==> src/rtl/resampler_pkg.sv <==
// Shared types and register map for the multi-channel resampler.
package resampler_pkg;

    typedef enum logic {
        MODE_PEAK   = 1'b0,
        MODE_SAMPLE = 1'b1
    } mode_e;

    localparam logic [7:0] OFF_DIV0   = 8'd0;
    localparam logic [7:0] OFF_DIV1   = 8'd1;
    localparam logic [7:0] OFF_DIV2   = 8'd2;
    localparam logic [7:0] OFF_CTRL   = 8'd3;
    localparam logic [7:0] OFF_FREQ0  = 8'd0;
    localparam logic [7:0] OFF_FREQ1  = 8'd1;
    localparam logic [7:0] OFF_FREQ2  = 8'd2;
    localparam logic [7:0] OFF_FREQ3  = 8'd3;
    localparam logic [7:0] OFF_STATUS = 8'd4;

    localparam logic [23:0] RESET_DIVIDER = 24'd1;

    function automatic logic [7:0] byte_sel(input logic [31:0] word, input logic [1:0] idx);
        return word[idx*8 +: 8];
    endfunction

endpackage

==> src/rtl/resampler_chan.sv <==
// One channel: running min/max over the current frame and the registered frame result.
module resampler_chan #(
    parameter int DATA_W = 8
) (
    input  logic              clk_in,
    input  logic              rst_n,
    input  logic [DATA_W-1:0] sample,
    input  logic              frame_start,
    input  logic              advance,
    input  logic              emit,
    input  logic              sample_mode,
    output logic [DATA_W-1:0] out_max,
    output logic [DATA_W-1:0] out_min
);
    import resampler_pkg::*;

    logic [DATA_W-1:0] acc_max_r;
    logic [DATA_W-1:0] acc_min_r;
    logic [DATA_W-1:0] cur_max_s;
    logic [DATA_W-1:0] cur_min_s;

    // Frame extremes including this cycle's sample; first sample of a frame stands alone.
    always_comb begin
        cur_max_s = sample;
        cur_min_s = sample;
        if (frame_start) begin
            cur_max_s = sample;
            cur_min_s = sample;
        end else begin
            cur_max_s = (sample > acc_max_r) ? sample : acc_max_r;
            cur_min_s = (sample < acc_min_r) ? sample : acc_min_r;
        end
    end

    // Running accumulators, frozen while the resampler is disabled.
    always_ff @(posedge clk_in or negedge rst_n) begin
        if (!rst_n) begin
            acc_max_r <= {DATA_W{1'b0}};
            acc_min_r <= {DATA_W{1'b0}};
        end else if (advance) begin
            acc_max_r <= cur_max_s;
            acc_min_r <= cur_min_s;
        end
    end

    // Frame result capture on the terminal cycle.
    always_ff @(posedge clk_in or negedge rst_n) begin
        if (!rst_n) begin
            out_max <= {DATA_W{1'b0}};
            out_min <= {DATA_W{1'b0}};
        end else if (emit) begin
            out_max <= sample_mode ? sample : cur_max_s;
            out_min <= sample_mode ? sample : cur_min_s;
        end
    end

endmodule

==> src/rtl/resampler_mc.sv <==
// Multi-channel decimating peak/sample resampler with a gated zero-crossing
// frequency counter on channel 0, configured over an 8-bit port bus.
module resampler_mc #(
    parameter int DATA_W     = 8,
    parameter int CHANNELS   = 2,
    parameter int DIV_W      = 24,
    parameter int BASE       = 0,
    parameter int GATE_TICKS = 120000000,
    parameter int HYST       = 2,
    parameter int CNT_W      = 28
) (
    input  logic                         clk_in,
    input  logic                         rst_n,
    input  logic [7:0]                   port_id,
    input  logic [7:0]                   out_port,
    input  logic                         write_strobe,
    output logic [7:0]                   in_port,
    input  logic [CHANNELS*DATA_W-1:0]   data_in,
    output logic [CHANNELS*DATA_W-1:0]   data_out_max,
    output logic [CHANNELS*DATA_W-1:0]   data_out_min,
    output logic                         out_valid,
    output logic [CNT_W-1:0]             freq_count
);
    import resampler_pkg::*;

    localparam logic [7:0]        BASE_ADDR = 8'(BASE);
    localparam int                GATE_W    = (GATE_TICKS > 1) ? $clog2(GATE_TICKS) : 1;
    localparam logic [GATE_W-1:0] GATE_LAST = GATE_W'(GATE_TICKS - 1);
    localparam logic [CNT_W-1:0]  CNT_MAX   = {CNT_W{1'b1}};
    localparam int                XW        = DATA_W + 1;
    localparam logic [XW-1:0]     HYST_X    = XW'(HYST);
    localparam logic [XW-1:0]     FULL_X    = {1'b0, {DATA_W{1'b1}}};
    localparam logic [DATA_W-1:0] MID_RESET = {1'b1, {(DATA_W-1){1'b0}}};

    logic [7:0]        offset_s;
    logic              wr_ctrl_s;
    logic [23:0]       div_stage_r;
    logic [DIV_W-1:0]  divider_r;
    mode_e             mode_r;
    logic              enable_r;
    logic [DIV_W-1:0]  counter_r;
    logic              terminal_s;
    logic              frame_start_s;
    logic              emit_s;
    logic              out_valid_r;

    assign offset_s      = port_id - BASE_ADDR;
    assign wr_ctrl_s     = write_strobe && (offset_s == OFF_CTRL);
    assign terminal_s    = (counter_r == divider_r);
    assign frame_start_s = (counter_r == {DIV_W{1'b0}});
    assign emit_s        = enable_r && terminal_s;
    assign out_valid     = out_valid_r;

    // Divider staging bytes; nothing takes effect until the control write.
    always_ff @(posedge clk_in or negedge rst_n) begin
        if (!rst_n) begin
            div_stage_r <= RESET_DIVIDER;
        end else if (write_strobe) begin
            if (offset_s == OFF_DIV0) div_stage_r[7:0]   <= out_port;
            if (offset_s == OFF_DIV1) div_stage_r[15:8]  <= out_port;
            if (offset_s == OFF_DIV2) div_stage_r[23:16] <= out_port;
        end
    end

    // Control register and divider commit.
    always_ff @(posedge clk_in or negedge rst_n) begin
        if (!rst_n) begin
            divider_r <= DIV_W'(RESET_DIVIDER);
            mode_r    <= MODE_PEAK;
            enable_r  <= 1'b1;
        end else if (wr_ctrl_s) begin
            divider_r <= DIV_W'(div_stage_r);
            mode_r    <= mode_e'(out_port[0]);
            enable_r  <= out_port[1];
        end
    end

    // Frame counter: a commit aborts the running frame but the terminal pulse of this cycle survives.
    always_ff @(posedge clk_in or negedge rst_n) begin
        if (!rst_n) begin
            counter_r   <= {DIV_W{1'b0}};
            out_valid_r <= 1'b0;
        end else begin
            out_valid_r <= emit_s;
            if (wr_ctrl_s || emit_s) begin
                counter_r <= {DIV_W{1'b0}};
            end else if (enable_r) begin
                counter_r <= counter_r + {{(DIV_W-1){1'b0}}, 1'b1};
            end
        end
    end

    for (genvar c = 0; c < CHANNELS; c++) begin : g_chan
        resampler_chan #(
            .DATA_W (DATA_W)
        ) u_chan (
            .clk_in      (clk_in),
            .rst_n       (rst_n),
            .sample      (data_in[c*DATA_W +: DATA_W]),
            .frame_start (frame_start_s),
            .advance     (enable_r),
            .emit        (emit_s),
            .sample_mode (mode_r == MODE_SAMPLE),
            .out_max     (data_out_max[c*DATA_W +: DATA_W]),
            .out_min     (data_out_min[c*DATA_W +: DATA_W])
        );
    end

    logic [DATA_W-1:0] ch0_s;
    logic [GATE_W-1:0] gate_r;
    logic [CNT_W-1:0]  count_r;
    logic [CNT_W-1:0]  count_next_s;
    logic [CNT_W-1:0]  freq_count_r;
    logic [DATA_W-1:0] mid_r;
    logic [DATA_W-1:0] gmax_r;
    logic [DATA_W-1:0] gmin_r;
    logic              armed_r;
    logic [XW-1:0]     mid_x_s;
    logic [XW-1:0]     lo_s;
    logic [XW-1:0]     hi_s;
    logic [XW-1:0]     mid_sum_s;
    logic              cross_s;
    logic              below_s;
    logic              gate_end_s;

    assign ch0_s      = data_in[DATA_W-1:0];
    assign mid_x_s    = {1'b0, mid_r};
    assign lo_s       = (mid_x_s >= HYST_X) ? (mid_x_s - HYST_X) : {XW{1'b0}};
    assign hi_s       = ((mid_x_s + HYST_X) > FULL_X) ? FULL_X : (mid_x_s + HYST_X);
    assign below_s    = ({1'b0, ch0_s} < lo_s);
    assign cross_s    = armed_r && ({1'b0, ch0_s} >= hi_s);
    assign gate_end_s = (gate_r == GATE_LAST);
    assign mid_sum_s  = {1'b0, gmax_r} + {1'b0, gmin_r};
    assign count_next_s = (cross_s && (count_r != CNT_MAX)) ? (count_r + {{(CNT_W-1){1'b0}}, 1'b1}) : count_r;
    assign freq_count = freq_count_r;

    // Hysteresis arm/fire, gate timing and adaptive zero line.
    always_ff @(posedge clk_in or negedge rst_n) begin
        if (!rst_n) begin
            gate_r       <= {GATE_W{1'b0}};
            count_r      <= {CNT_W{1'b0}};
            freq_count_r <= {CNT_W{1'b0}};
            mid_r        <= MID_RESET;
            gmax_r       <= {DATA_W{1'b0}};
            gmin_r       <= {DATA_W{1'b0}};
            armed_r      <= 1'b0;
        end else begin
            if (cross_s) begin
                armed_r <= 1'b0;
            end else if (below_s) begin
                armed_r <= 1'b1;
            end
            if (gate_end_s) begin
                gate_r       <= {GATE_W{1'b0}};
                freq_count_r <= count_next_s;
                count_r      <= {CNT_W{1'b0}};
                mid_r        <= mid_sum_s[DATA_W:1];
                gmax_r       <= ch0_s;
                gmin_r       <= ch0_s;
            end else begin
                gate_r  <= gate_r + {{(GATE_W-1){1'b0}}, 1'b1};
                count_r <= count_next_s;
                gmax_r  <= (ch0_s > gmax_r) ? ch0_s : gmax_r;
                gmin_r  <= (ch0_s < gmin_r) ? ch0_s : gmin_r;
            end
        end
    end

    logic [31:0] freq_word_s;
    assign freq_word_s = 32'(freq_count_r);

    // Read-back mux; unmapped addresses read as zero.
    always_comb begin
        in_port = 8'h00;
        case (offset_s)
            OFF_FREQ0, OFF_FREQ1, OFF_FREQ2, OFF_FREQ3: in_port = byte_sel(freq_word_s, offset_s[1:0]);
            OFF_STATUS: in_port = {6'b000000, enable_r, (mode_r == MODE_SAMPLE)};
            default:    in_port = 8'h00;
        endcase
    end

endmodule

==> config.mk <==
export PLATFORM = ihp-sg13g2
export DESIGN_NAME = resampler_mc
export DESIGN_NICKNAME = d
export VERILOG_FILES = /design/src/rtl/resampler_pkg.sv /design/src/rtl/resampler_chan.sv /design/src/rtl/resampler_mc.sv
export SDC_FILE = /design/constraint.sdc
export NUM_CORES = 1
export LEC_CHECK = 0
export ABC_AREA = 0
export BUFFER_PORTS_ARGS = -buffer_cell sg13g2_buf_1
export CORE_ASPECT_RATIO = 0.6
export CORE_UTILIZATION = 45
export CTS_BUF_LIST = sg13g2_buf_4 sg13g2_buf_8 sg13g2_buf_16
export CTS_CLUSTER_SIZE = 4
export DETAILED_ROUTE_END_ITERATION = 8
export SYNTH_ARGS = -nofsm -noshare
export SYNTH_HDL_FRONTEND = slang
export SYNTH_SLANG_ARGS = --single-unit
==> constraint.sdc <==
create_clock -name clk_in -period 3.8 [get_ports clk_in]
set_input_delay 0.38 -clock clk_in [delete_from_list [all_inputs] [get_ports clk_in]]
set_output_delay 0.38 -clock clk_in [all_outputs]
set_load 0.005 [all_outputs]
======== Yosys cells after proc, flatten, opt, wreduce, memory -nomap -nowiden ========
Index checks and enable logic that the tools add are counted.
operators by class
  add/subtract/negate cells ............... 6
  multipliers ............................. 0
  div/mod/pow operators ................... 0
  magnitude comparators ................... 10
  eq/ne operators ......................... 7
  shift-type cells ........................ 1
  muxes and demuxes ....................... 26
  bitwise gates (word level) .............. 0
  reductions and logical operators ........ 15
operators by type and width
  cell                                                                              number
  8-bit 2-to-1 mux                                                                  16
  28-bit 2-to-1 mux                                                                 2
  24-bit 2-to-1 mux                                                                 2
  32-bit by 6-bit variable part select with 8-bit output                            1
  28-bit by 1-bit adder with 28-bit output (second input constant)                  1
  28-bit inequality test (second input constant)                                    1
  27-bit by 1-bit adder with 27-bit output (second input constant)                  1
  27-bit equality test (second input constant)                                      1
  27-bit 2-to-1 mux                                                                 1
  24-bit by 1-bit adder with 24-bit output (second input constant)                  1
  24-bit equality test                                                              1
  8-bit greater-than comparator                                                     3
  24-bit zero test                                                                  1
  8-bit < comparator                                                                3
  9-bit 2-to-1 mux                                                                  2
  8-bit by 2-bit equality test with 1-bit output (second input constant)            2
  8-bit case mux with 2 select lines                                                1
  8-bit by 2-bit adder with 9-bit output (second input constant)                    1
  8-bit by 8-bit adder with 9-bit output                                            1
  8-bit by 9-bit greater-or-equal comparator with 1-bit output                      1
  9-bit by 8-bit greater-than comparator with 1-bit output (second input constant)  1
  8-bit by 9-bit < comparator with 1-bit output                                     1
  8-bit by 2-bit subtractor with 9-bit output (second input constant)               1
  8-bit by 1-bit equality test with 1-bit output (second input constant)            1
  9 further kinds                                                                   18
word-level totals
  flip-flop bits (word level) ............. 247
  bits in latches ......................... 0
  RAM bits ................................ 0
  memory bits (read-only) ................. 0
  bits of input ports ..................... 35
  output and inout bits ................... 69
  logic and storage cells ................. 88
  memories ................................ 0

======== Logic depth before layout (Yosys ltp) ========
  depth in word-level cells ............... 8
  gate-level depth with buffers ........... 15

======== Cells and area by module ========
Synthesis repeated with hierarchy kept, for this count alone.
second synthesis, totals
  cells, all modules ...................... 1,456
  area total of the unflattened synthesis .. 24,948.7 um2
by module, submodules not included
  module                              instances  cells each  area each (um2)  sequential area each (um2)
  resampler_mc                        1          1,071       18,355.7         8,965.0
  resampler_chan at g_chan[0].u_chan  1          216         3,498.0          1,567.6
  resampler_chan at g_chan[1].u_chan  1          169         3,095.0          1,567.6

======== Least setup slack after synthesis ========
No wires, ideal clock.
  kind .................................... input port to flip-flop
  start point ............................. input port data_in[4]
  end point ............................... register count_r[14]
  arrival time ............................ 1.692 ns
  path slack .............................. 1.990 ns
  stages .................................. 12
  buffers on the path ..................... 4
  cell sequence ........................... buf_1 -> and4_1 -> a21oi_1 -> a221oi_1 -> nand2_1 -> nor4_2 -> buf_8 -> o21ai_1 -> buf_4 -> buf_16 -> mux2_1 -> and3_1
on the way
  cells in the longest elaborated chain, start to end .. 5
ends and longest elaborated chain
  item                                                          RTL line             source
  start, declared                                               resampler_mc.sv:18   input logic [CHANNELS*DATA_W-1:0] data_in,
  8-bit by 9-bit greater-or-equal comparator with 1-bit output  resampler_mc.sv:131  assign cross_s = armed_r && ({1'b0, ch0_s} >= hi_s);
  1-bit logical AND                                             resampler_mc.sv:131
  1-bit logical AND                                             resampler_mc.sv:134  assign count_next_s = (cross_s && (count_r != CNT_MAX)) ? (count_r + {{(CNT_W-1){1'b0}}, 1'b1}) : count_r;
  28-bit 2-to-1 mux                                             resampler_mc.sv:134
  28-bit 2-to-1 mux                                             resampler_mc.sv:153  if (gate_end_s) begin
  end signal, assigned                                          resampler_mc.sv:141  count_r <= {CNT_W{1'b0}};
  end signal, assigned                                          resampler_mc.sv:156  count_r <= {CNT_W{1'b0}};
  end signal, assigned                                          resampler_mc.sv:162  count_r <= count_next_s;
  end, declared                                                 resampler_mc.sv:111  logic [CNT_W-1:0] count_r;
No other way between the ends.
A chain may end at the register's enable or synchronous reset.

======== Worst setup path after layout ========
  start point ............................. register count_r[13]
  end point ............................... register freq_count_r[12], in the netlist freq_count[12]
on the way
  cells in the longest elaborated chain, start to end .. 3
ends and longest elaborated chain
  item                    RTL line             source
  28-bit inequality test  resampler_mc.sv:134
  1-bit logical AND       resampler_mc.sv:134
  28-bit 2-to-1 mux       resampler_mc.sv:134
  end signal, assigned    resampler_mc.sv:142  freq_count_r <= {CNT_W{1'b0}};
  end signal, assigned    resampler_mc.sv:155  freq_count_r <= count_next_s;
  end, declared           resampler_mc.sv:113  logic [CNT_W-1:0] freq_count_r;
No other way between the ends.

==> metrics <==
Die X 339 microns; DRC Markers 0; share of cells above drive strength 1 0.0582; CP max FO 8; CP arrival 2.66 ns; largest net degree at the start of global routing 17; Ys Warns 1; dpl cells 1499; Metal3 WL 24500 microns; CTS tree done; MaxCap Viol Count 0; non-filler cells, final 1581; Layout area overhead 15.3%; initial core utilization 0.463; Root Buffer buf_16; combinational share of power 0.171; fin crit period 2.49 ns; Leak 1.78 uW; Req. time, crit path 3.97 ns; clock latency on the worst-skew pair 0.31 ns; initial antenna violation count 0; routed wl Metal4 657 microns; Slew headroom 0.684; commonest cells after routing, fill and taps aside dfrbpq_1, buf_1, mux2_1; Seq/Total Area, Yosys 0.485; switching part of the total 0.214; WL final 46400 microns; CP Capture Type register; synthesized cell area 24900 sq um; Reg power frac 0.425; Setup crit start count_r[13]$_DFF_PN0_; Post-DP HPWL 35100 microns; status complete, but fails checks; mean post-synth cell area 17.6 sq um; DRT Pass-1 Iters 4; vias per cell 6.59; Setup crit end freq_count[12]$_DFFE_PN0P_; Max Slew Vio Count 0; Final period util 0.656; grt ovf 0; Num CTS Buffers 79; Clk pwr share 0.403; # Taps 0; die height 217 microns; RSZ-0062 raised after global routing no; clock-pin slew on the worst setup and hold paths 0.02 ns; via count 10.4k; pins over their fanout limit 1; GRT Util Overall 0.0820; critical path class reg2reg; # setup viols final 0; Post-Route Skew 0.0161 ns; Worst-Margin Slew 0.793 ns; Die ar. 73600 sq um; Int Power 8150 uW; ant diodes 0; Main synth FF type dfrbpq_1; Longest Clk Path Bufs 3; total power per unit cell area 361 nW/um^2; Worst R2R Path Depth 10; postcts setup bufs 0; CTS sink cnt 247; DRT iter0 DRCs 465; # IOs 104; final net count 1615; setup TNS 0 ns; number of global-route vias before repair 11.0k; post-synthesis sequential element count 247; failing checks max-fanout violations; net switching power 2210 uW; row count 47; cts repair resizes 0; Fmax 401 MHz; wire length on Metal2 21200 microns; # H-tree levels 4; Hold Violations, Final 0; crit start category register; core footprint 53900 sq um; Hold Crit Class reg2reg; Yosys cell types 36; launching point of the worst reg2reg path count_r[13]$_DFF_PN0_; Critical R2R Capture freq_count[12]$_DFFE_PN0P_; syn_nets 1450; first-pass GRT wire length 72900 microns; most common cell after layout, fill and taps aside dfrbpq_1; drt wl/cell 29.3 microns; Port Buffers 103; Post-DRT Antenna Nets 0; cells after synthesis 1415; GPL Wtd Cong 0.492; hold_buf cts 0; Max rail drop VDD 4.45 mV; Worst R2R Setup Slack 1.31 ns
[registers in the layout, indices dropped and copies added (netlist names)]
signal	flops
count_r	28
freq_count	28
gate_r	27
counter_r	24
div_stage_r	24
divider_r	24
g_chan.u_chan.acc_max_r	16
g_chan.u_chan.acc_min_r	16
g_chan.u_chan.out_max	16
g_chan.u_chan.out_min	16
gmax_r	8
gmin_r	8
mid_r	8
armed_r	1
enable_r	1
mode_r	1
out_valid	1
[synth_stat cells (all sizes together), types with 11 or more instances]
master / n / area (sq um)
nand3: 71 / 644
nand2b: 33 / 305
a21oi: 93 / 844
or4: 15 / 218
buf: 136 / 1470
and3: 13 / 165
nand2: 89 / 653
nor3: 22 / 221
o21ai: 91 / 826
a221oi: 20 / 290
inv: 57 / 310
a21o: 18 / 229
nor2b: 11 / 99.8
dfrbpq: 247 / 12100
a22oi: 21 / 228
xor2: 52 / 755
or3: 12 / 152
nor2: 113 / 827
and2: 25 / 227
mux2: 142 / 2580
nand4: 31 / 337
nor4: 28 / 337
xnor2: 45 / 653
[worst min-delay path by stage]
stage / from / endpoint / slack [ns] / cells past startpoint
floorplan: gate_r[3]$_DFF_PN0_ / gate_r[3]$_DFF_PN0_ / 0.26 / 1
global placement: gate_r[3]$_DFF_PN0_ / gate_r[3]$_DFF_PN0_ / 0.27 / 1
detailed placement: gate_r[3]$_DFF_PN0_ / gate_r[3]$_DFF_PN0_ / 0.27 / 1
CTS: out_port[3] / div_stage_r[3]$_DFFE_PN0P_ / 0.24 / 2
global route: out_port[2] / div_stage_r[18]$_DFFE_PN0P_ / 0.23 / 2
finish: gate_r[3]$_DFF_PN0_ / gate_r[3]$_DFF_PN0_ / 0.28 / 1
[critical path: stages, from the launching register on]
cell and delay [ns]:
dfrbpq_1 0.27, nand2_2 0.13, or4_1 0.34, or4_1 0.35, nor2_2 0.10, nor4_2 0.06
o21ai_1 0.45, buf_1 0.26, buf_1 0.19, or4_1 0.12, nand4_1 0.09
[power by group through the flow]
stage                     combinational [uW]  sequential (uW)  clock [uW]
after floorplan                         1470             4310           0
after global placement                  1760             4430           0
after detailed placement                1780             4430           0
after CTS                               1790             4420        4200
after global routing                    1970             4460        4330
final                                   1780             4410        4180
[stage by stage]
step / utilization / total power, uW / setup slack (ns) / area [sq um] / hold slack [ns]
final: 0.533 / 10400 / 1.31 / 28700 / 0.276
after global routing: 0.533 / 10800 / 1.07 / 28700 / 0.230
after CTS: 0.533 / 10400 / 1.34 / 28700 / 0.245
after detailed placement: 0.465 / 6220 / 1.20 / 25100 / 0.272
after global placement: 0.465 / 6190 / 1.30 / 25100 / 0.272
after floorplan: - / 5780 / 1.99 / 24900 / 0.259
[routing by layer]
layer,track usage,vias to the layer above,share of wire
Metal1,-,5446,-
Metal2,0.168,4842,0.46
Metal3,0.159,127,0.53
Metal4,0.000578,2,0.014
Metal5,0,-,0.000065
[layout make-up]
class | count | area [sq um]
inverter | 57 | 310
clock buffer | 81 | 3670
sequential | 247 | 12100
clock inverter | 1 | 5.44
multi-input combinational | 975 | 11100
timing repair buffer | 220 | 1600
fill | 2889 | 25200
[kinds of logic after synthesis]
logic type	synth area share
multiplexers	0.109
buffers and inverters	0.0713
AND/OR/NAND/NOR	0.180
AO/OA/AOI/OAI	0.0969
flip-flops	0.485
XOR/XNOR	0.0565
Note: power is estimated with default switching activity, not from simulation.
